`src/rtl/logic_result_stage.sv`:
```
// Result stage behind the logic unit: a small FIFO of results that also
// precomputes zero/negative/parity flags at push time, so the head flags
// come straight out of storage. Also counts completed (popped) entries.
module logic_result_stage #(
  parameter int DEPTH = 2,
  parameter int CNT_W = 16
) (
  input  logic                       clk,
  input  logic                       rst_n,
  input  logic                       in_valid,
  output logic                       in_ready,
  input  logic [31:0]                in_result,
  input  logic [2:0]                 in_sel,
  output logic                       out_valid,
  input  logic                       out_ready,
  output logic [31:0]                out_result,
  output logic [2:0]                 out_sel,
  output logic                       out_zero,
  output logic                       out_neg,
  output logic                       out_parity,
  output logic [$clog2(DEPTH):0]     level,
  output logic [CNT_W-1:0]           done_cnt
);

  localparam int PTR_W = $clog2(DEPTH);
  localparam int LVL_W = PTR_W + 1;

  // Pointer and occupancy state; DEPTH is a power of two, so the pointers
  // wrap from DEPTH-1 to 0 by plain binary overflow.
  logic [PTR_W-1:0] wr_ptr_reg, wr_ptr_next;
  logic [PTR_W-1:0] rd_ptr_reg, rd_ptr_next;
  logic [LVL_W-1:0] level_reg, level_next;
  logic [CNT_W-1:0] done_cnt_reg, done_cnt_next;

  // Entry storage. Flags are packed as {zero, neg, parity}. Contents are
  // never reset: the head outputs are forced to 0 whenever the buffer is
  // empty, so stale data can never be observed.
  logic [31:0] result_mem [DEPTH];
  logic [2:0]  sel_mem    [DEPTH];
  logic [2:0]  flag_mem   [DEPTH];

  logic push;
  logic pop;
  logic in_zero;
  logic in_neg;
  logic in_parity;

  // Handshakes depend only on registered occupancy, so there is no
  // combinational path from out_ready to in_ready. A full buffer refuses
  // a push even when a pop happens in the same cycle.
  assign in_ready  = (level_reg < LVL_W'(DEPTH));
  assign out_valid = (level_reg != '0);
  assign push      = in_valid && in_ready;
  assign pop       = out_valid && out_ready;

  // Flags derived from the incoming result, captured alongside it.
  assign in_zero   = (in_result == 32'h0);
  assign in_neg    = in_result[31];
  assign in_parity = ^in_result;

  // Next-state computation for pointers, occupancy and completion count.
  always_comb begin
    wr_ptr_next   = wr_ptr_reg;
    rd_ptr_next   = rd_ptr_reg;
    level_next    = level_reg;
    done_cnt_next = done_cnt_reg;
    if (push) begin
      wr_ptr_next = wr_ptr_reg + PTR_W'(1);
    end
    if (pop) begin
      rd_ptr_next   = rd_ptr_reg + PTR_W'(1);
      done_cnt_next = done_cnt_reg + CNT_W'(1);
    end
    case ({push, pop})
      2'b10:   level_next = level_reg + LVL_W'(1);
      2'b01:   level_next = level_reg - LVL_W'(1);
      default: level_next = level_reg;
    endcase
  end

  // Control state register; reset discards all buffered entries at once.
  always_ff @(posedge clk or negedge rst_n) begin
    if (!rst_n) begin
      wr_ptr_reg   <= '0;
      rd_ptr_reg   <= '0;
      level_reg    <= '0;
      done_cnt_reg <= '0;
    end else begin
      wr_ptr_reg   <= wr_ptr_next;
      rd_ptr_reg   <= rd_ptr_next;
      level_reg    <= level_next;
      done_cnt_reg <= done_cnt_next;
    end
  end

  // Entry write on an accepted push; in_result/in_sel are ignored otherwise.
  always_ff @(posedge clk) begin
    if (push) begin
      result_mem[wr_ptr_reg] <= in_result;
      sel_mem[wr_ptr_reg]    <= in_sel;
      flag_mem[wr_ptr_reg]   <= {in_zero, in_neg, in_parity};
    end
  end

  // Head outputs: register reads at the read pointer, zeroed when empty.
  always_comb begin
    out_result = 32'h0;
    out_sel    = 3'b000;
    out_zero   = 1'b0;
    out_neg    = 1'b0;
    out_parity = 1'b0;
    if (out_valid) begin
      out_result = result_mem[rd_ptr_reg];
      out_sel    = sel_mem[rd_ptr_reg];
      {out_zero, out_neg, out_parity} = flag_mem[rd_ptr_reg];
    end
  end

  assign level    = level_reg;
  assign done_cnt = done_cnt_reg;

endmodule

```
`config.mk`:
```
export PLATFORM = ihp-sg13g2
export DESIGN_NAME = logic_result_stage
export DESIGN_NICKNAME = d
export VERILOG_FILES = /design/src/rtl/logic_result_stage.sv
export SDC_FILE = /design/constraint.sdc
export NUM_CORES = 1
export LEC_CHECK = 0
export ABC_AREA = 1
export BUFFER_PORTS_ARGS = -buffer_cell sg13g2_buf_1
export CORE_MARGIN = 35
export CORE_UTILIZATION = 48
export CTS_BUF_LIST = sg13g2_buf_8 sg13g2_buf_16
export CTS_CLUSTER_DIAMETER = 200
export DETAILED_ROUTE_END_ITERATION = 7
export GPL_TIMING_DRIVEN = 0
export PLACE_DENSITY = 0.81
export SLEW_MARGIN = 20
export SYNTH_ARGS = -nofsm -noshare
export SYNTH_HDL_FRONTEND = slang
export SYNTH_SLANG_ARGS = --single-unit
```
`constraint.sdc`:
```
create_clock -name clk -period 2.1 [get_ports clk]
set_input_delay 0.105 -clock clk [delete_from_list [all_inputs] [get_ports clk]]
set_output_delay 0.105 -clock clk [all_outputs]
set_load 0.03 [all_outputs]
```
`ihp-sg13g2_excerpts/config.mk`:
```
# Some lines of ihp-sg13g2/config.mk
# The design's config.mk overrides what is set with ?=.
export DONT_USE_CELLS += \
sg13g2_lgcp_1 \
sg13g2_sighold \
sg13g2_slgcp_1 \
sg13g2_dfrbp_2
export IO_PLACER_V ?= Metal2
export IO_PLACER_H ?= Metal3
export CORE_MARGIN ?= 17.5
export PLACE_DENSITY ?= 0.65
export MIN_ROUTING_LAYER    ?= Metal2
export MAX_ROUTING_LAYER    ?= Metal5
```
`ihp-sg13g2_excerpts/tech.lef`:
```
# Some lines of ihp-sg13g2/lef/sg13g2_tech.lef
LAYER Metal1
  TYPE ROUTING ;
  DIRECTION HORIZONTAL ;
  PITCH 0.42 ;
  WIDTH 0.16 ;
END Metal1
LAYER Metal2
  TYPE ROUTING ;
  DIRECTION VERTICAL ;
  PITCH 0.48 ;
  WIDTH 0.20 ;
END Metal2
LAYER Metal3
  TYPE ROUTING ;
  DIRECTION HORIZONTAL ;
  PITCH 0.42 ;
  WIDTH 0.20 ;
END Metal3
LAYER Metal4
  TYPE ROUTING ;
  DIRECTION VERTICAL ;
  PITCH 0.48 ;
  WIDTH 0.20 ;
END Metal4
LAYER Metal5
  TYPE ROUTING ;
  DIRECTION HORIZONTAL ;
  PITCH 0.42 ;
  WIDTH 0.20 ;
END Metal5
# Some lines of ihp-sg13g2/lef/sg13g2_stdcell.lef
SITE CoreSite
  CLASS CORE ;
  SIZE 0.48 BY 3.78 ;
END CoreSite
```
`ihp-sg13g2_excerpts/setRC.tcl`:
```
# Some lines of ihp-sg13g2/setRC.tcl
# Resistance in kohm and capacitance in pF, per um of wire. Final timing uses extracted values instead.
set_layer_rc -layer Metal2 -resistance 2.53519E-03 -capacitance 1.69121E-04
set_layer_rc -layer Metal3 -resistance 1.54329E-03 -capacitance 1.82832E-04
set_layer_rc -layer Metal4 -resistance 6.31424E-04 -capacitance 1.66454E-04
set_layer_rc -layer Metal5 -resistance 6.84051E-04 -capacitance 8.57431E-05
set_wire_rc -signal -resistance 2.07259E-03 -capacitance 1.73072E-04
set_wire_rc -clock -resistance 2.48603E-03 -capacitance 1.44812E-04
```
`ihp-sg13g2_excerpts/cells.lib`:
```
/* An excerpt, not the whole library; the values are those that the flow read. Cells: for some kinds
   of gate, the type with the most total area after synthesis (run 1). It also covers part of the
   worst setup path after layout (run 1). Some of that path's arcs have their delay table, with only
   the index points near the path's slews and loads. Where several tables fit an arc's edges, the
   slowest sets its delay; tables that set no delay on this path are left out. Further tables are
   examples, with their first few index points only. Other cells, attributes and tables are omitted.
   */
/* ihp-sg13g2/lib/sg13g2_stdcell_typ_1p20V_25C.lib */
library (sg13g2_stdcell_typ_1p20V_25C) {
  delay_model : table_lookup;
  capacitive_load_unit (1,pf);
  leakage_power_unit : "1pW";
  time_unit : "1ns";
  voltage_unit : "1V";
  input_threshold_pct_fall : 50;
  input_threshold_pct_rise : 50;
  nom_temperature : 25;
  nom_voltage : 1.2;
  output_threshold_pct_fall : 50;
  output_threshold_pct_rise : 50;
  slew_lower_threshold_pct_fall : 20;
  slew_lower_threshold_pct_rise : 20;
  slew_upper_threshold_pct_fall : 80;
  slew_upper_threshold_pct_rise : 80;
  operating_conditions (sg13g2_stdcell_typ_1p20V_25C) {
    process : 1;
    temperature : 25;
    voltage : 1.2;
  }
  lu_table_template (TIMING_DELAY_7x7ds1) {
    variable_1 : input_net_transition;
    variable_2 : total_output_net_capacitance;
  }
  power_lut_template (passive_POWER_7x1ds1) {
    variable_1 : input_transition_time;
  }
  cell (sg13g2_a21oi_1) {
    area : 9.072;
    cell_leakage_power : 114.477;
    pin (Y) {
      direction : "output";
      function : "!((A1*A2)+B1)";
    }
    pin (A1) {
      direction : "input";
      capacitance : 0.00301392;
    }
    pin (A2) {
      direction : "input";
      capacitance : 0.00304949;
    }
    pin (B1) {
      direction : "input";
      capacitance : 0.00287829;
    }
  }
  cell (sg13g2_a221oi_1) {
    area : 14.5152;
    pin (Y) {
      direction : "output";
      function : "!((A1*A2)+(B1*B2)+C1)";
      timing () {
        related_pin : "C1";
        timing_sense : negative_unate;
        timing_type : combinational;
        when : "(!A1 * !A2 * B1 * !B2)";
        cell_rise (TIMING_DELAY_7x7ds1) {
          index_1 ("0.0186, 0.0966, 0.174");
          index_2 ("0.001, 0.0234, 0.039");
          values ( \
            "0.0608354, 0.227885, 0.341697", \
            "0.0892334, 0.26018, 0.37449", \
            "0.109292, 0.292247, 0.406441" \
          );
        }
      }
    }
    pin (A1) {
      direction : "input";
      capacitance : 0.00296655;
    }
    pin (A2) {
      direction : "input";
      capacitance : 0.00300247;
    }
    pin (B1) {
      direction : "input";
      capacitance : 0.00292453;
    }
    pin (B2) {
      direction : "input";
      capacitance : 0.00302059;
    }
    pin (C1) {
      direction : "input";
      capacitance : 0.0028559;
    }
  }
  cell (sg13g2_buf_1) {
    area : 7.2576;
    pin (X) {
      direction : "output";
      function : "A";
      timing () {
        related_pin : "A";
        timing_sense : positive_unate;
        timing_type : combinational;
        cell_rise (TIMING_DELAY_7x7ds1) {
          index_1 ("0.0186, 0.0966, 0.174");
          index_2 ("0.001, 0.0234, 0.039, 0.0648, 0.108");
          values ( \
            "0.0497009, 0.115315, 0.158891, 0.230819, 0.350969", \
            "0.0829743, 0.149228, 0.192875, 0.26469, 0.385024", \
            "0.103788, 0.170779, 0.214343, 0.286279, 0.406452" \
          );
        }
      }
    }
    pin (A) {
      direction : "input";
      capacitance : 0.00226339;
    }
  }
  cell (sg13g2_dfrbpq_1) {
    area : 48.9888;
    cell_leakage_power : 510.516;
    pin (Q) {
      direction : "output";
      function : "IQ";
      timing () {
        related_pin : "CLK";
        timing_sense : non_unate;
        timing_type : rising_edge;
        cell_rise (TIMING_DELAY_7x7ds1) {
          index_1 ("0.0186, 0.0966");
          index_2 ("0.001, 0.0234, 0.039");
          values ( \
            "0.156312, 0.221556, 0.264872", \
            "0.193883, 0.259702, 0.303134" \
          );
        }
      }
    }
    pin (CLK) {
      direction : "input";
      capacitance : 0.00276968;
      internal_power () {
        rise_power (passive_POWER_7x1ds1) {
          index_1 ("0.0186, 0.0966");
          values ( \
            "0.0110468, 0.0106605" \
          );
        }
      }
    }
    pin (D) {
      direction : "input";
      capacitance : 0.00141962;
    }
    pin (RESET_B) {
      direction : "input";
      capacitance : 0.00508666;
    }
    ff (IQ,IQN) {
      clear : "RESET_B'";
      clocked_on : "CLK";
      next_state : "D";
    }
  }
  cell (sg13g2_nor2_1) {
    area : 7.2576;
    pin (Y) {
      direction : "output";
      function : "!(A+B)";
      timing () {
        related_pin : "A";
        timing_sense : negative_unate;
        timing_type : combinational;
        cell_fall (TIMING_DELAY_7x7ds1) {
          index_1 ("0.0966, 0.174");
          index_2 ("0.001, 0.0234");
          values ( \
            "0.0514367, 0.123247", \
            "0.0665129, 0.158645" \
          );
        }
      }
    }
    pin (A) {
      direction : "input";
      capacitance : 0.00304068;
    }
    pin (B) {
      direction : "input";
      capacitance : 0.00291906;
    }
  }
  cell (sg13g2_o21ai_1) {
    area : 9.072;
    cell_leakage_power : 126.64;
    pin (Y) {
      direction : "output";
      function : "!((A1+A2)*B1)";
    }
    pin (A1) {
      direction : "input";
      capacitance : 0.00337155;
    }
    pin (A2) {
      direction : "input";
      capacitance : 0.0033406;
    }
    pin (B1) {
      direction : "input";
      capacitance : 0.00320963;
    }
  }
}
```
Yosys cells after proc, flatten, opt, wreduce, memory -nomap -nowiden
Memories as Yosys holds them, arrays and structs flattened. Index checks and enable logic that the tools add are counted.

Bitwise operators: 0. $lt $le $gt $ge: 1. Equal/unequal tests: 2. Shift operators: 0. Multiply operators: 0. Div/mod/pow operators: 0. Reductions and logical operators: 6. Muxes and demuxes: 8. Add/subtract/negate cells: 5.

Operator list (count): 32-bit zero test (1); 32-bit two-way mux (1); 32-bit parity (1); 16-bit by 1-bit adder with 16-bit output (second input constant) (1); 1-bit two-way mux (5); 2-bit case mux with 2 select lines (1); 2-bit nonzero test (2); 3-bit two-way mux (1); 1-bit adder (second input constant) (2); 2-bit by 1-bit adder with 2-bit output (second input constant) (1); 2-bit by 1-bit == test with 1-bit output (second input constant) (1); 2-bit == test (second input constant) (1); 1-bit logical AND (2); 2-bit < comparator (second input constant) (1); 2-bit by 1-bit subtractor with 2-bit output (second input constant) (1).

Memory bits (writable): 76. Memories kept: 3. Bits in registers: 20. Bits in read-only memories: 0. Output and inout port bits: 58. Latch bits: 0. Input bits: 39.

Memory list: result_mem (words 2, bits a word 32, read ports 1, clocked after memory_dff 0, wr ports 1, line 38) `logic [31:0] result_mem [DEPTH];`; flag_mem (words 2, bits a word 3, read ports 1, clocked after memory_dff 0, wr ports 1, line 40) `logic [2:0] flag_mem [DEPTH];`; sel_mem (words 2, bits a word 3, read ports 1, clocked after memory_dff 0, wr ports 1, line 39) `logic [2:0] sel_mem [DEPTH];`.

Logic depth before layout (Yosys ltp)
Gate-level depths: netlist (run 1).

Word-level depth: 4. Depth in mapped cells: 9.

Worst setup path after synthesis (run 1)
No wires, ideal clock.

Path type: flip-flop to flip-flop. Start: register level_reg[1], in the netlist level[1]. End: register done_cnt_reg[15], in the netlist done_cnt[15]. Data arrival time: 1.384 ns. Setup time: 0.126 ns. Path buffers: 0. Slack: 0.590 ns. Data required time: 1.974 ns. Cell stages (with the launch flop): 9. Path through: dfrbpq_1 > nor2_2 > nor2_2 > nand4_1 > nor3_2 > nand3_1 > nor3_2 > nand3_1 > xnor2_1.

Cells in the longest elaborated chain, start to end: 2.

Ends and longest elaborated chain: from (decl) (line 32) `logic [LVL_W-1:0] level_reg, level_next;`; from (signal assigned) (line 91) `level_reg <= level_next;`; 2-bit nonzero test (line 52) `assign out_valid = (level_reg != '0);`; 1-bit logical AND (line 54) `assign pop = out_valid && out_ready;`; to (signal assigned) (line 92) `done_cnt_reg <= done_cnt_next;`; to (decl) (line 33) `logic [CNT_W-1:0] done_cnt_reg, done_cnt_next;`.

No other way between the ends. A chain may end at the register's enable or synchronous reset.

Worst setup path after layout (run 1)
Start: register rd_ptr_reg. End: output out_parity.

Cells in the longest elaborated chain, start to end: 2.

Ends and longest elaborated chain: from (decl) (line 31) `logic [PTR_W-1:0] rd_ptr_reg, rd_ptr_next;`; from (signal assigned) (line 90) `rd_ptr_reg <= rd_ptr_next;`; memory 2 x 3 bit; 1-bit two-way mux (line 112) `if (out_valid) begin`; to (decl) (line 20) `output logic out_parity,`.

No other way between the ends.

Use of the excerpt's cells after synthesis (run 1)
Instances and area: dfrbpq_1 (count 94, area of all instances 4604.9 µm²); a21oi_1 (count 73, area of all instances 662.3 µm²); o21ai_1 (count 73, area of all instances 662.3 µm²); nor2_1 (count 43, area of all instances 312.1 µm²); buf_1 (count 29, area of all instances 210.5 µm²); a221oi_1 (count 2, area of all instances 29.0 µm²); types not in the excerpt (16) (count 213, area of all instances 1825.2 µm²); all cells (count 527, area of all instances 8306.3 µm²).

Worst setup path after layout (run 1), arc by arc
Loads are pin plus wire capacitance. Wire resistance can move a delay away from a plain table lookup.

Path type: flip-flop to output port. Launch clock arrival: 0.2887 ns.

Arcs: dfrbpq_1 (arc CLK -> Q, transitions rise -> rise, input wire delay 0.0000 ns, input slew 0.0282 ns, load capacitance 0.0098 pF, arc delay 0.1864 ns, output arrival 0.4751 ns); buf_1 (arc A -> X, transitions rise -> rise, input wire delay 0.0002 ns, input slew 0.0492 ns, load capacitance 0.0100 pF, arc delay 0.0891 ns, output arrival 0.5644 ns); buf_1 (arc A -> X, transitions rise -> rise, input wire delay 0.0001 ns, input slew 0.0497 ns, load capacitance 0.0176 pF, arc delay 0.1117 ns, output arrival 0.6762 ns); buf_1 (arc A -> X, transitions rise -> rise, input wire delay 0.0001 ns, input slew 0.0797 ns, load capacitance 0.0410 pF, arc delay 0.1909 ns, output arrival 0.8672 ns); buf_1 (arc A -> X, transitions rise -> rise, input wire delay 0.0006 ns, input slew 0.1723 ns, load capacitance 0.0229 pF, arc delay 0.1685 ns, output arrival 1.0362 ns); buf_1 (arc A -> X, transitions rise -> rise, input wire delay 0.0001 ns, input slew 0.1009 ns, load capacitance 0.0410 pF, arc delay 0.1991 ns, output arrival 1.2354 ns); nor2_1 (arc A -> Y, transitions rise -> fall, input wire delay 0.0007 ns, input slew 0.1719 ns, load capacitance 0.0034 pF, arc delay 0.0760 ns, output arrival 1.3122 ns); a221oi_1 (arc C1 -> Y, transitions fall -> rise, input wire delay 0.0000 ns, input slew 0.0490 ns, load capacitance 0.0074 pF, arc delay 0.1199 ns, output arrival 1.4321 ns); buf_1 (arc A -> X, transitions rise -> rise, input wire delay 0.0001 ns, input slew 0.1591 ns, load capacitance 0.0337 pF, arc delay 0.1948 ns, output arrival 1.6271 ns).

Data arrival time: 1.6278 ns. Data required time: 1.9950 ns. Slack: 0.3672 ns.

==> flow_metrics.py, run 1 <==
metrics = {
    "timing": {
        "worstMarginPinSlew_ns": 0.220,
        "drv_fanout": 1,
        "fmax_ghz": 0.577,
        "slew_headroom": 0.912,
        "finClkSkew_ns": 0.00418,
        "post-route-min-period_ns": 1.73,
        "fin_tns_setup_ns": 0,
        "hold_viol": 0,
        "rsz0062_at_grt": "false",
        "min_period_over_period": 0.825,
        "final_max_slew_viol_count": 0,
        "setup_viol": 0,
    },
    "route": {
        "wirelength_um": 19400,
        "drt-wirelength-per-cell_um": 25.9,
        "vias": 4092,
        "metal3_length_um": 8100,
        "ant_nets": 0,
        "drc": 0,
        "vias_per_cell": 5.46,
        "wl_metal2_um": 10800,
        "drt-initial-drc-count": 258,
        "firstDrtPassIters": 4,
        "metal4_length_um": 518,
    },
    "outcome": {
        "status": "complete, but fails checks",
        "failed_checks": "max-fanout violations",
    },
    "run": {
        "drv_cap": 0,
    },
    "worst_setup_path": {
        "r2r_cells": 9,
        "worstSetupStartpoint": "rd_ptr_reg",
        "critPathMaxStageDelay_ns": 0.20,
        "endpoint_kind": "output pin",
        "critPathSlowestCell": "buf_1",
        "crit_chain": "buf_1, buf_1, buf_1, buf_1, buf_1, nor2_1, a221oi_1, buf_1",
        "start_kind": "flop",
        "reg2reg_to": "done_cnt[14]",
        "cp_max_fo": 8,
        "r2r-start": "level[1]",
        "cp.required_ns": 2.00,
        "path_class": "flop to output pin",
        "rrSetupSlack_ns": 0.43,
        "cp_common_cell": "buf_1",
        "critPathArrivalTime_ns": 1.63,
        "cp_num_buf_inv": 6,
        "critPathTopFamily": "buffers and inverters",
    },
    "power": {
        "vdd_drop_max_v": 0.0110,
        "power_density_nw_per_um2": 768,
        "seq_power_share": 0.451,
        "leakagePower_uw": 0.457,
        "power_frac_clock": 0.206,
        "swShare": 0.335,
        "switchingPower_uw": 2730,
        "p_int_uw": 5410,
        "combPwrFrac": 0.342,
    },
    "yosys": {
        "synth_top_area_share": 0.554,
        "yosysMostFrequentCell": "dfrbpq_1",
        "ys_seq_elements": 94,
        "synth_cell_types": 22,
        "ys_seq_area_frac": 0.554,
        "yosys-top-cells-count": "94 x dfrbpq_1, 84 x inv_1, 73 x a21oi_1, 73 x o21ai_1, 60 x nand2_1",
        "synth_warnings": 1,
        "synth_top_area_cell": "dfrbpq_1",
        "synthTopCellsByArea": "dfrbpq_1 55%, a21oi_1 8.0%, o21ai_1 8.0%",
        "syn_area_um2": 8310,
        "avgSynthCellArea_um2": 15.8,
        "syn_inst": 527,
        "ys.flop_type": "dfrbpq_1",
    },
    "worst_hold_path": {
        "hold_end": "result_mem[1][15]",
        "hold_class": "input pin to flop",
        "hold_start": "in_result[15]",
        "min_path_cells": 3,
    },
    "floorplanning": {
        "num_tap_cells": 0,
        "dieHeight_um": 202,
        "initial_core_util": 0.493,
        "core_area_um2": 16800,
        "die_w_um": 202,
        "ios": 97,
        "die_area_um2": 40600,
        "placementRows": 34,
    },
    "clocking": {
        "path_clk_slew_ns": 0.03,
        "cts_buffer_depth": 2,
        "cts_buffers": 17,
        "cts_htree_levels": 4,
        "numClockSinks": 94,
        "cts-root-buf": "buf_8",
        "cts_tree": "built",
        "clkLatencyLatePin_ns": 0.29,
    },
    "placed_design": {
        "port_buffers": 96,
        "gp_congestion": 0.526,
        "dp_hpwl_um": 16000,
        "place_inst": 726,
    },
    "final_layout": {
        "antennaDiodeCount": 0,
        "finalNetCount": 789,
        "largest_reg_flops": 62,
        "fin_cells": 750,
        "drive_gt1_frac": 0.0280,
        "syn_to_final_growth_pct": 27.5,
    },
    "grt": {
        "grt_usage": 0.0649,
        "grt_overflow": 0,
        "grt_max_degree": 17,
        "grt_pass1_wl_um": 29500,
        "antenna_found_initial": 0,
        "grt_pass1_vias": 4249,
    },
}
[layout make-up]
type	instances	area, um^2
sequential	94	4600
multi-input combinational	319	3030
fill	848	6250
buffer	29	210
tie	74	537
inverter	84	457
clock inverter	2	10.9
timing repair buffer	131	996
clock buffer	17	749
[power by group through the flow]
stage	combinational [uW]	clock (uW)	sequential [uW]
floorplan	1750	0	3700
global placement	2630	0	3660
detailed placement	2810	0	3690
CTS	2840	1700	3670
global route	3100	1750	3720
finish	2790	1680	3670
[placed cells by master (no fill, tap or decap), drive strengths merged]
master	n
buf	172
dfrbpq	94
and4	1
a22oi	1
mux2	3
nand3	3
nor4	4
xor2	12
inv	86
nor3	3
nor2b	3
o21ai	73
a221oi	2
nand2	60
dlygate4sd3	5
xnor2	33
nand4	2
nor2	45
and2	1
tiehi	74
a21oi	73
[how the worst max path moves through the flow]
stage | depth (start not counted) | slack, ns | to
after floorplan | 8 | 0.59 | done_cnt[15]
after global placement | 8 | 0.56 | done_cnt[15]
after detailed placement | 9 | 0.44 | done_cnt[14]
after CTS | 8 | 0.29 | out_parity
after global routing | 8 | 0.13 | out_parity
final | 8 | 0.37 | out_parity
[tightest hold or removal path: cells and delay by family]
| kind | cells | cell delay [ns] |
|---|---|---|
| simple gates | 1 | 0.05 |
| compound gates | 1 | 0.04 |
| buf+inv | 1 | 0.08 |
[cell families (layout without fill, tap and decap cells)]
logic type | after synthesis | in the layout | share of synthesized area
AOI/OAI and AO/OA | 149 | 149 | 0.164
xor gates and xnor gates | 45 | 45 | 0.0786
and+or+nand+nor | 122 | 122 | 0.115
other | 1 | 74 | 0.000874
DFF | 94 | 94 | 0.554
buffers and inverters | 113 | 263 | 0.0804
muxes | 3 | 3 | 0.00655
[layer usage]
layer   vias up  share of wire  track usage
Metal5        -              0            0
Metal2     1882           0.56        0.169
Metal1     2126              -            -
Metal3       84           0.42       0.0978
Metal4        0          0.027            0
[stage by stage]
stage | hold WS (ns) | util | worst slack, ns | instance area [um^2] | power [uW]
5_1_grt | 0.00599 | 0.629 | 0.132 | 10600 | 8570
4_1_cts | 0.00280 | 0.629 | 0.292 | 10600 | 8210
2_1_floorplan | 0.202 | - | 0.590 | 8840 | 5450
6_report | 0.0209 | 0.629 | 0.367 | 10600 | 8140
3_5_place_dp | 0.278 | 0.579 | 0.440 | 9750 | 6500
3_3_place_gp | 0.269 | 0.566 | 0.557 | 9530 | 6290
[repair_timing]
item                      CTS  global route
setup buffers               0             0
gates resized for setup     0             0
hold endpoints to repair    7             0
hold buffers                5             0
Note: power is estimated with default switching activity, not from simulation.
==> run 2, diff against run 1 <==
--- a/config.mk
+++ b/config.mk
@@ -5,7 +5,7 @@
 export SDC_FILE = /design/constraint.sdc
 export NUM_CORES = 1
 export LEC_CHECK = 0
-export ABC_AREA = 1
+export ABC_AREA = 0
 export BUFFER_PORTS_ARGS = -buffer_cell sg13g2_buf_1
 export CORE_MARGIN = 35
 export CORE_UTILIZATION = 48
@@ -13,7 +13,7 @@
 export CTS_CLUSTER_DIAMETER = 200
 export DETAILED_ROUTE_END_ITERATION = 7
 export GPL_TIMING_DRIVEN = 0
-export PLACE_DENSITY = 0.81
+export PLACE_DENSITY = 0.84
 export SLEW_MARGIN = 20
 export SYNTH_ARGS = -nofsm -noshare
 export SYNTH_HDL_FRONTEND = slang
==> constraint.sdc (replaced) <==
create_clock -name clk -period 1.57 [get_ports clk]
set_input_delay 0.0785 -clock clk [delete_from_list [all_inputs] [get_ports clk]]
set_output_delay 0.0785 -clock clk [all_outputs]
set_load 0.03 [all_outputs]
==> run 2 against run 1 <==
Compared with the run above: the run still ends with max-fanout violations unresolved; first-iteration DRC count is 38% lower; global-route usage is 0.56 points lower; count of clock-buffer cells in the layout stayed put; non-clock buffer count is 10 lower; synthesized area is 1.3% lower; register-to-register slack worse by 0.27 ns; utilization is 1.8 points higher; synthesized cell count is 24% lower; combinational power is 31% higher; sequential cell count stayed put.
==> flow_metrics.py, run 2 <==
metrics = {
    "final_layout": {
        "drive_gt1_frac": 0.0631,
        "antennaDiodeCount": 0,
        "layout_commonest_cell": "buf_1",
        "largest_reg_flops": 62,
        "fillers": 770,
        "fin_util": 0.647,
        "finalNetCount": 657,
        "seq_area_um2": 4600,
        "layout_common_cells": "122 x buf_1, 94 x dfrbpq_1, 74 x tiehi",
        "syn_to_final_growth_pct": 28.4,
        "multiInputGateArea_um2": 3400,
    },
    "timing": {
        "setup_ws_ns": 0.150,
        "slew_headroom": 0.879,
        "final_max_slew_viol_count": 0,
        "post-route-min-period_ns": 1.42,
        "rsz0062_at_grt": "false",
        "fin_tns_setup_ns": 0,
        "worstMarginPinSlew_ns": 0.304,
        "setup_viol": 0,
        "min_period_over_period": 0.905,
        "finClkSkew_ns": 0.0129,
        "fmax_ghz": 0.704,
        "drv_fanout": 1,
        "hold_viol": 0,
    },
    "clocking": {
        "path_clk_slew_ns": 0.03,
        "numClockSinks": 94,
        "cts_buffer_depth": 2,
        "cts_buffers": 17,
        "cts_tree": "built",
        "clkLatencyLatePin_ns": 0.29,
        "cts-root-buf": "buf_8",
        "cts_htree_levels": 4,
        "postCtsSetupBuffers": 0,
    },
    "power": {
        "power_frac_clock": 0.204,
        "p_int_uw": 7770,
        "p_total_uw": 11000,
        "switchingPower_uw": 3190,
        "vdd_drop_max_v": 0.0127,
        "combPwrFrac": 0.333,
        "leakagePower_uw": 0.435,
        "swShare": 0.291,
        "seq_power_share": 0.462,
        "power_density_nw_per_um2": 1040,
    },
    "yosys": {
        "synth_cell_types": 22,
        "synth_top_area_cell": "dfrbpq_1",
        "synth_top_area_share": 0.562,
        "avgSynthCellArea_um2": 20.6,
        "yosys-top-cells-count": "94 x dfrbpq_1, 73 x mux2_1, 45 x nand2_1",
        "ys.flop_type": "dfrbpq_1",
        "syn_inst": 398,
        "ys_seq_elements": 94,
        "ys_seq_area_frac": 0.562,
        "syn_area_um2": 8200,
        "synth_warnings": 1,
        "synthTopCellsByArea": "dfrbpq_1 56%, mux2_1 16%, xnor2_1 7.1%",
        "yosysMostFrequentCell": "dfrbpq_1",
    },
    "grt": {
        "grt_max_degree": 17,
        "grt_usage": 0.0592,
        "grt_pass1_vias": 3661,
        "antenna_found_initial": 0,
        "grt_pass1_wl_um": 26400,
        "grt_overflow": 0,
    },
    "floorplanning": {
        "die_area_um2": 40300,
        "num_tap_cells": 0,
        "ios": 97,
        "die_w_um": 201,
        "dieHeight_um": 201,
        "core_area_um2": 16300,
        "initial_core_util": 0.503,
        "placementRows": 33,
    },
    "worst_hold_path": {
        "hold_class": "input pin to flop",
    },
    "worst_setup_path": {
        "rrSetupSlack_ns": 0.16,
        "endpoint_kind": "output pin",
        "critPathArrivalTime_ns": 1.34,
        "path_class": "flop to output pin",
        "cp.required_ns": 1.49,
        "start_kind": "flop",
        "cp_max_fo": 8,
    },
    "placed_design": {
        "dp_hpwl_um": 14200,
        "port_buffers": 96,
        "gp_congestion": 0.529,
        "pre_cts_ws_ns": 0.0736,
    },
    "run": {
        "drv_cap": 0,
    },
    "route": {
        "firstDrtPassIters": 4,
        "wirelength_um": 17500,
        "drt-initial-drc-count": 160,
        "ant_nets": 0,
        "vias": 3327,
        "vias_per_cell": 5.38,
        "drc": 0,
        "drt-wirelength-per-cell_um": 28.3,
    },
    "outcome": {
        "failed_checks": "max-fanout violations",
        "status": "complete, but fails checks",
    },
}
-- run 2: through the flow --
stage	std cells	cell area, um^2	hold WS (ns)
finish	618	10500	0.0153
global route	618	10500	-0.00207
CTS	612	10400	0.000526
detailed placement	590	9590	0.277
global placement	567	9430	0.271
floorplan	471	8730	0.176
-- run 2: what timing repair did --
item,in CTS,in global routing
hold buffers,3,6
endpoints found under the hold margin,6,7
setup endpoints to repair,21,38
gates resized for setup,3,12
-- run 2: layout make-up --
type	count	share of cell area
Clock inverter	2	0.00103
Inverter	4	0.00207
Buffer	22	0.0160
Sequential cell	94	0.437
Tie cell	74	0.0510
Timing Repair Buffer	128	0.0989
Clock buffer	17	0.0712
Multi-Input combinational cell	277	0.323
-- run 2: worst paths after layout --
check,startpoint,to,depth (start not counted)
setup reg to reg,level[1],result_mem[1][21],8
min in group asynchronous,rst_n,wr_ptr_reg,2
hold / removal,in_valid,level[1],3
max in group asynchronous,rst_n,done_cnt[0],3
hold reg to reg,done_cnt[15],done_cnt[15],1
setup / recovery,rd_ptr_reg,out_result[28],7
-- run 2: power groups by stage --
stage	clock network (uW)	logic (uW)	registers [uW]
2_1_floorplan	0	2470	5050
3_3_place_gp	0	3480	5040
3_5_place_dp	0	3650	5100
4_1_cts	2270	3700	5070
5_1_grt	2360	4020	5140
6_report	2240	3650	5060
-- run 2: kinds of logic after synthesis --
kind of cell / count (synthesis) / synth area share
buffers and inverters: 26 / 0.0232
DFF: 94 / 0.562
xor gates and xnor gates: 49 / 0.0867
other: 1 / 0.000885
muxes: 73 / 0.162
and+or+nand+nor: 113 / 0.119
AOI/OAI and AO/OA: 42 / 0.0467
-- run 2: critical path: stages, from the launching register on --
cell	delay, ns
dfrbpq_1	0.19
buf_1	0.10
buf_2	0.14
buf_1	0.14
buf_2	0.16
nand2_1	0.07
a21oi_1	0.07
buf_1	0.18
-- run 2: per-layer routing --
| metal | track usage | wire [um] | vias to the layer above |
|---|---|---|---|
| Metal5 | 0 | 8 | - |
| Metal4 | 0 | 194 | 4 |
| Metal3 | 0.0943 | 7640 | 34 |
| Metal2 | 0.148 | 9670 | 1502 |
| Metal1 | - | - | 1787 |
==> run 3, diff against run 2 <==
--- a/config.mk
+++ b/config.mk
@@ -14,7 +14,7 @@
 export DETAILED_ROUTE_END_ITERATION = 7
 export GPL_TIMING_DRIVEN = 0
 export PLACE_DENSITY = 0.84
-export SLEW_MARGIN = 20
+export RECOVER_POWER = 25
 export SYNTH_ARGS = -nofsm -noshare
 export SYNTH_HDL_FRONTEND = slang
 export SYNTH_SLANG_ARGS = --single-unit
==> run 3 against run 2 <==
Compared with the run above: the flow still finishes with violations (max-fanout violations); combinational power about the same; non-clock buffer count is the same; routed wire length is essentially flat; critical endpoint is now result_mem[1][21]; largest power group unchanged.
==> flow_metrics.py, run 3 (synthesis results as in run 2) <==
metrics = {
    "timing": {
        "finClkSkew_ns": 0.0144,
        "fmax_ghz": 0.690,
        "slew_headroom": 0.881,
        "worstMarginPinSlew_ns": 0.299,
        "whs_ns": 0.0151,
        "min_period_over_period": 0.923,
        "drv_fanout": 1,
        "setup_viol": 0,
        "rsz0062_at_grt": "false",
        "final_max_slew_viol_count": 0,
        "fin_tns_setup_ns": 0,
        "post-route-min-period_ns": 1.45,
        "hold_viol": 0,
    },
    "final_layout": {
        "fin_util": 0.647,
        "multiInputGateArea_um2": 3400,
        "seq_area_um2": 4600,
        "layout_common_cells": "123 x buf_1, 94 x dfrbpq_1, 74 x tiehi",
        "largest_reg_flops": 62,
        "fin_cells": 618,
        "antennaDiodeCount": 0,
        "syn_to_final_growth_pct": 28.4,
        "stdcell_area_um2": 10500,
        "finalNetCount": 657,
        "layout_commonest_cell": "buf_1",
        "fillers": 770,
        "drive_gt1_frac": 0.0615,
    },
    "power": {
        "vdd_drop_max_v": 0.0127,
        "p_int_uw": 7770,
        "swShare": 0.291,
        "combPwrFrac": 0.333,
        "seq_power_share": 0.462,
        "power_frac_clock": 0.204,
        "power_density_nw_per_um2": 1040,
        "leakagePower_uw": 0.434,
        "switchingPower_uw": 3190,
    },
    "worst_setup_path": {
        "cp_common_cell": "buf_1",
        "crit_chain": "inv_1, nand3_1, buf_1, buf_1, buf_2, buf_2, buf_1, mux2_1",
        "endpoint_kind": "flop",
        "cp_num_buf_inv": 6,
        "critPathTopFamily": "buffers and inverters",
        "cp.required_ns": 1.73,
        "path_class": "flop to flop",
        "critPathMaxStageDelay_ns": 0.24,
        "critPathArrivalTime_ns": 1.61,
        "start_kind": "flop",
        "critPathSlowestCell": "buf_1",
        "cp_max_fo": 8,
    },
    "route": {
        "vias": 3329,
        "drt-initial-drc-count": 160,
        "metal3_length_um": 7640,
        "drt-wirelength-per-cell_um": 28.3,
        "vias_per_cell": 5.39,
        "firstDrtPassIters": 4,
        "wirelength_um": 17500,
        "drc": 0,
        "ant_nets": 0,
        "metal4_length_um": 214,
        "wl_metal2_um": 9650,
    },
    "clocking": {
        "cts_buffers": 17,
        "numClockSinks": 94,
        "cts-root-buf": "buf_8",
        "cts_htree_levels": 4,
        "cts_buffer_depth": 2,
        "postCtsSetupBuffers": 0,
        "clkLatencyLatePin_ns": 0.30,
        "cts_tree": "built",
        "path_clk_slew_ns": 0.03,
    },
    "outcome": {
        "failed_checks": "max-fanout violations",
        "status": "complete, but fails checks",
    },
    "placed_design": {
        "gp_congestion": 0.529,
        "dpl-instance-area_um2": 9590,
        "place_inst": 590,
        "port_buffers": 96,
        "dp_hpwl_um": 14200,
    },
    "floorplanning": {
        "die_w_um": 201,
        "ios": 97,
        "core_area_um2": 16300,
        "placementRows": 33,
        "num_tap_cells": 0,
        "die_area_um2": 40300,
        "initial_core_util": 0.503,
        "dieHeight_um": 201,
    },
    "grt": {
        "antenna_found_initial": 0,
        "grt_pass1_vias": 3661,
        "grt_max_degree": 17,
        "grt_usage": 0.0592,
        "grt_overflow": 0,
        "grt_pass1_wl_um": 26400,
    },
    "run": {
        "drv_cap": 0,
    },
    "worst_hold_path": {
        "hold_class": "input pin to flop",
    },
}
[run 3: cell count changes in the layout (fill, tap and decap cells not counted)]
cell   change
buf_1      +1
buf_2      -1
[run 3: path summary, 6_finish.rpt]
path	startpoint	endpoint	slack (ns)	cells after the start
max in group asynchronous	rst_n	done_cnt[0]	1.14	3
worst min register to register	done_cnt[15]	done_cnt[15]	0.28	1
worst min-delay path	in_valid	level[1]	0.02	3
min in group asynchronous	rst_n	wr_ptr_reg	0.13	2
worst max register to register	level[1]	result_mem[1][21]	0.12	8
worst max-delay path	level[1]	result_mem[1][21]	0.12	8
[run 3: per-layer routing]
layer / up-vias / part of all wire / global-route usage
Metal3: 38 / 0.44 / 0.0943
Metal5: - / 0.00046 / 0
Metal4: 4 / 0.012 / 0
Metal1: 1787 / - / -
Metal2: 1500 / 0.55 / 0.148
[run 3: power by group through the flow]
stage / sequential [uW] / clock [uW] / combinational, uW
final: 5060 / 2240 / 3650
after global routing: 5140 / 2360 / 4020
after CTS: 5070 / 2270 / 3700
after detailed placement: 5100 / 0 / 3650
after global placement: 5040 / 0 / 3480
after floorplan: 5050 / 0 / 2470
[run 3: layout make-up]
type,instances,share of cell area
tie,74,0.0510
sequential,94,0.437
inverter,4,0.00207
timing repair buffer,128,0.0989
buffer,22,0.0159
clock buffer,17,0.0712
clock inverter,2,0.00103
multi-input combinational,277,0.323
[run 3: tightest hold or removal path, stage by stage]
cell	delay (ns)
buf_1	0.08
a22oi_1	0.08
inv_1	0.03
[run 3: per-stage QoR]
stage	worst slack (ns)	power, uW
floorplan	0.298	7520
finish	0.121	11000
global placement	0.315	8520
CTS	0.000559	11000
detailed placement	0.0736	8750
global route	0.00551	11500
[run 3: timing repair]
| item | in CTS | in global routing |
|---|---|---|
| endpoints found under the setup margin | 21 | 38 |
| pin swaps | 0 | 0 |
| resized for setup | 3 | 12 |
| hold buffers | 3 | 6 |
| endpoints found under the hold margin | 6 | 7 |
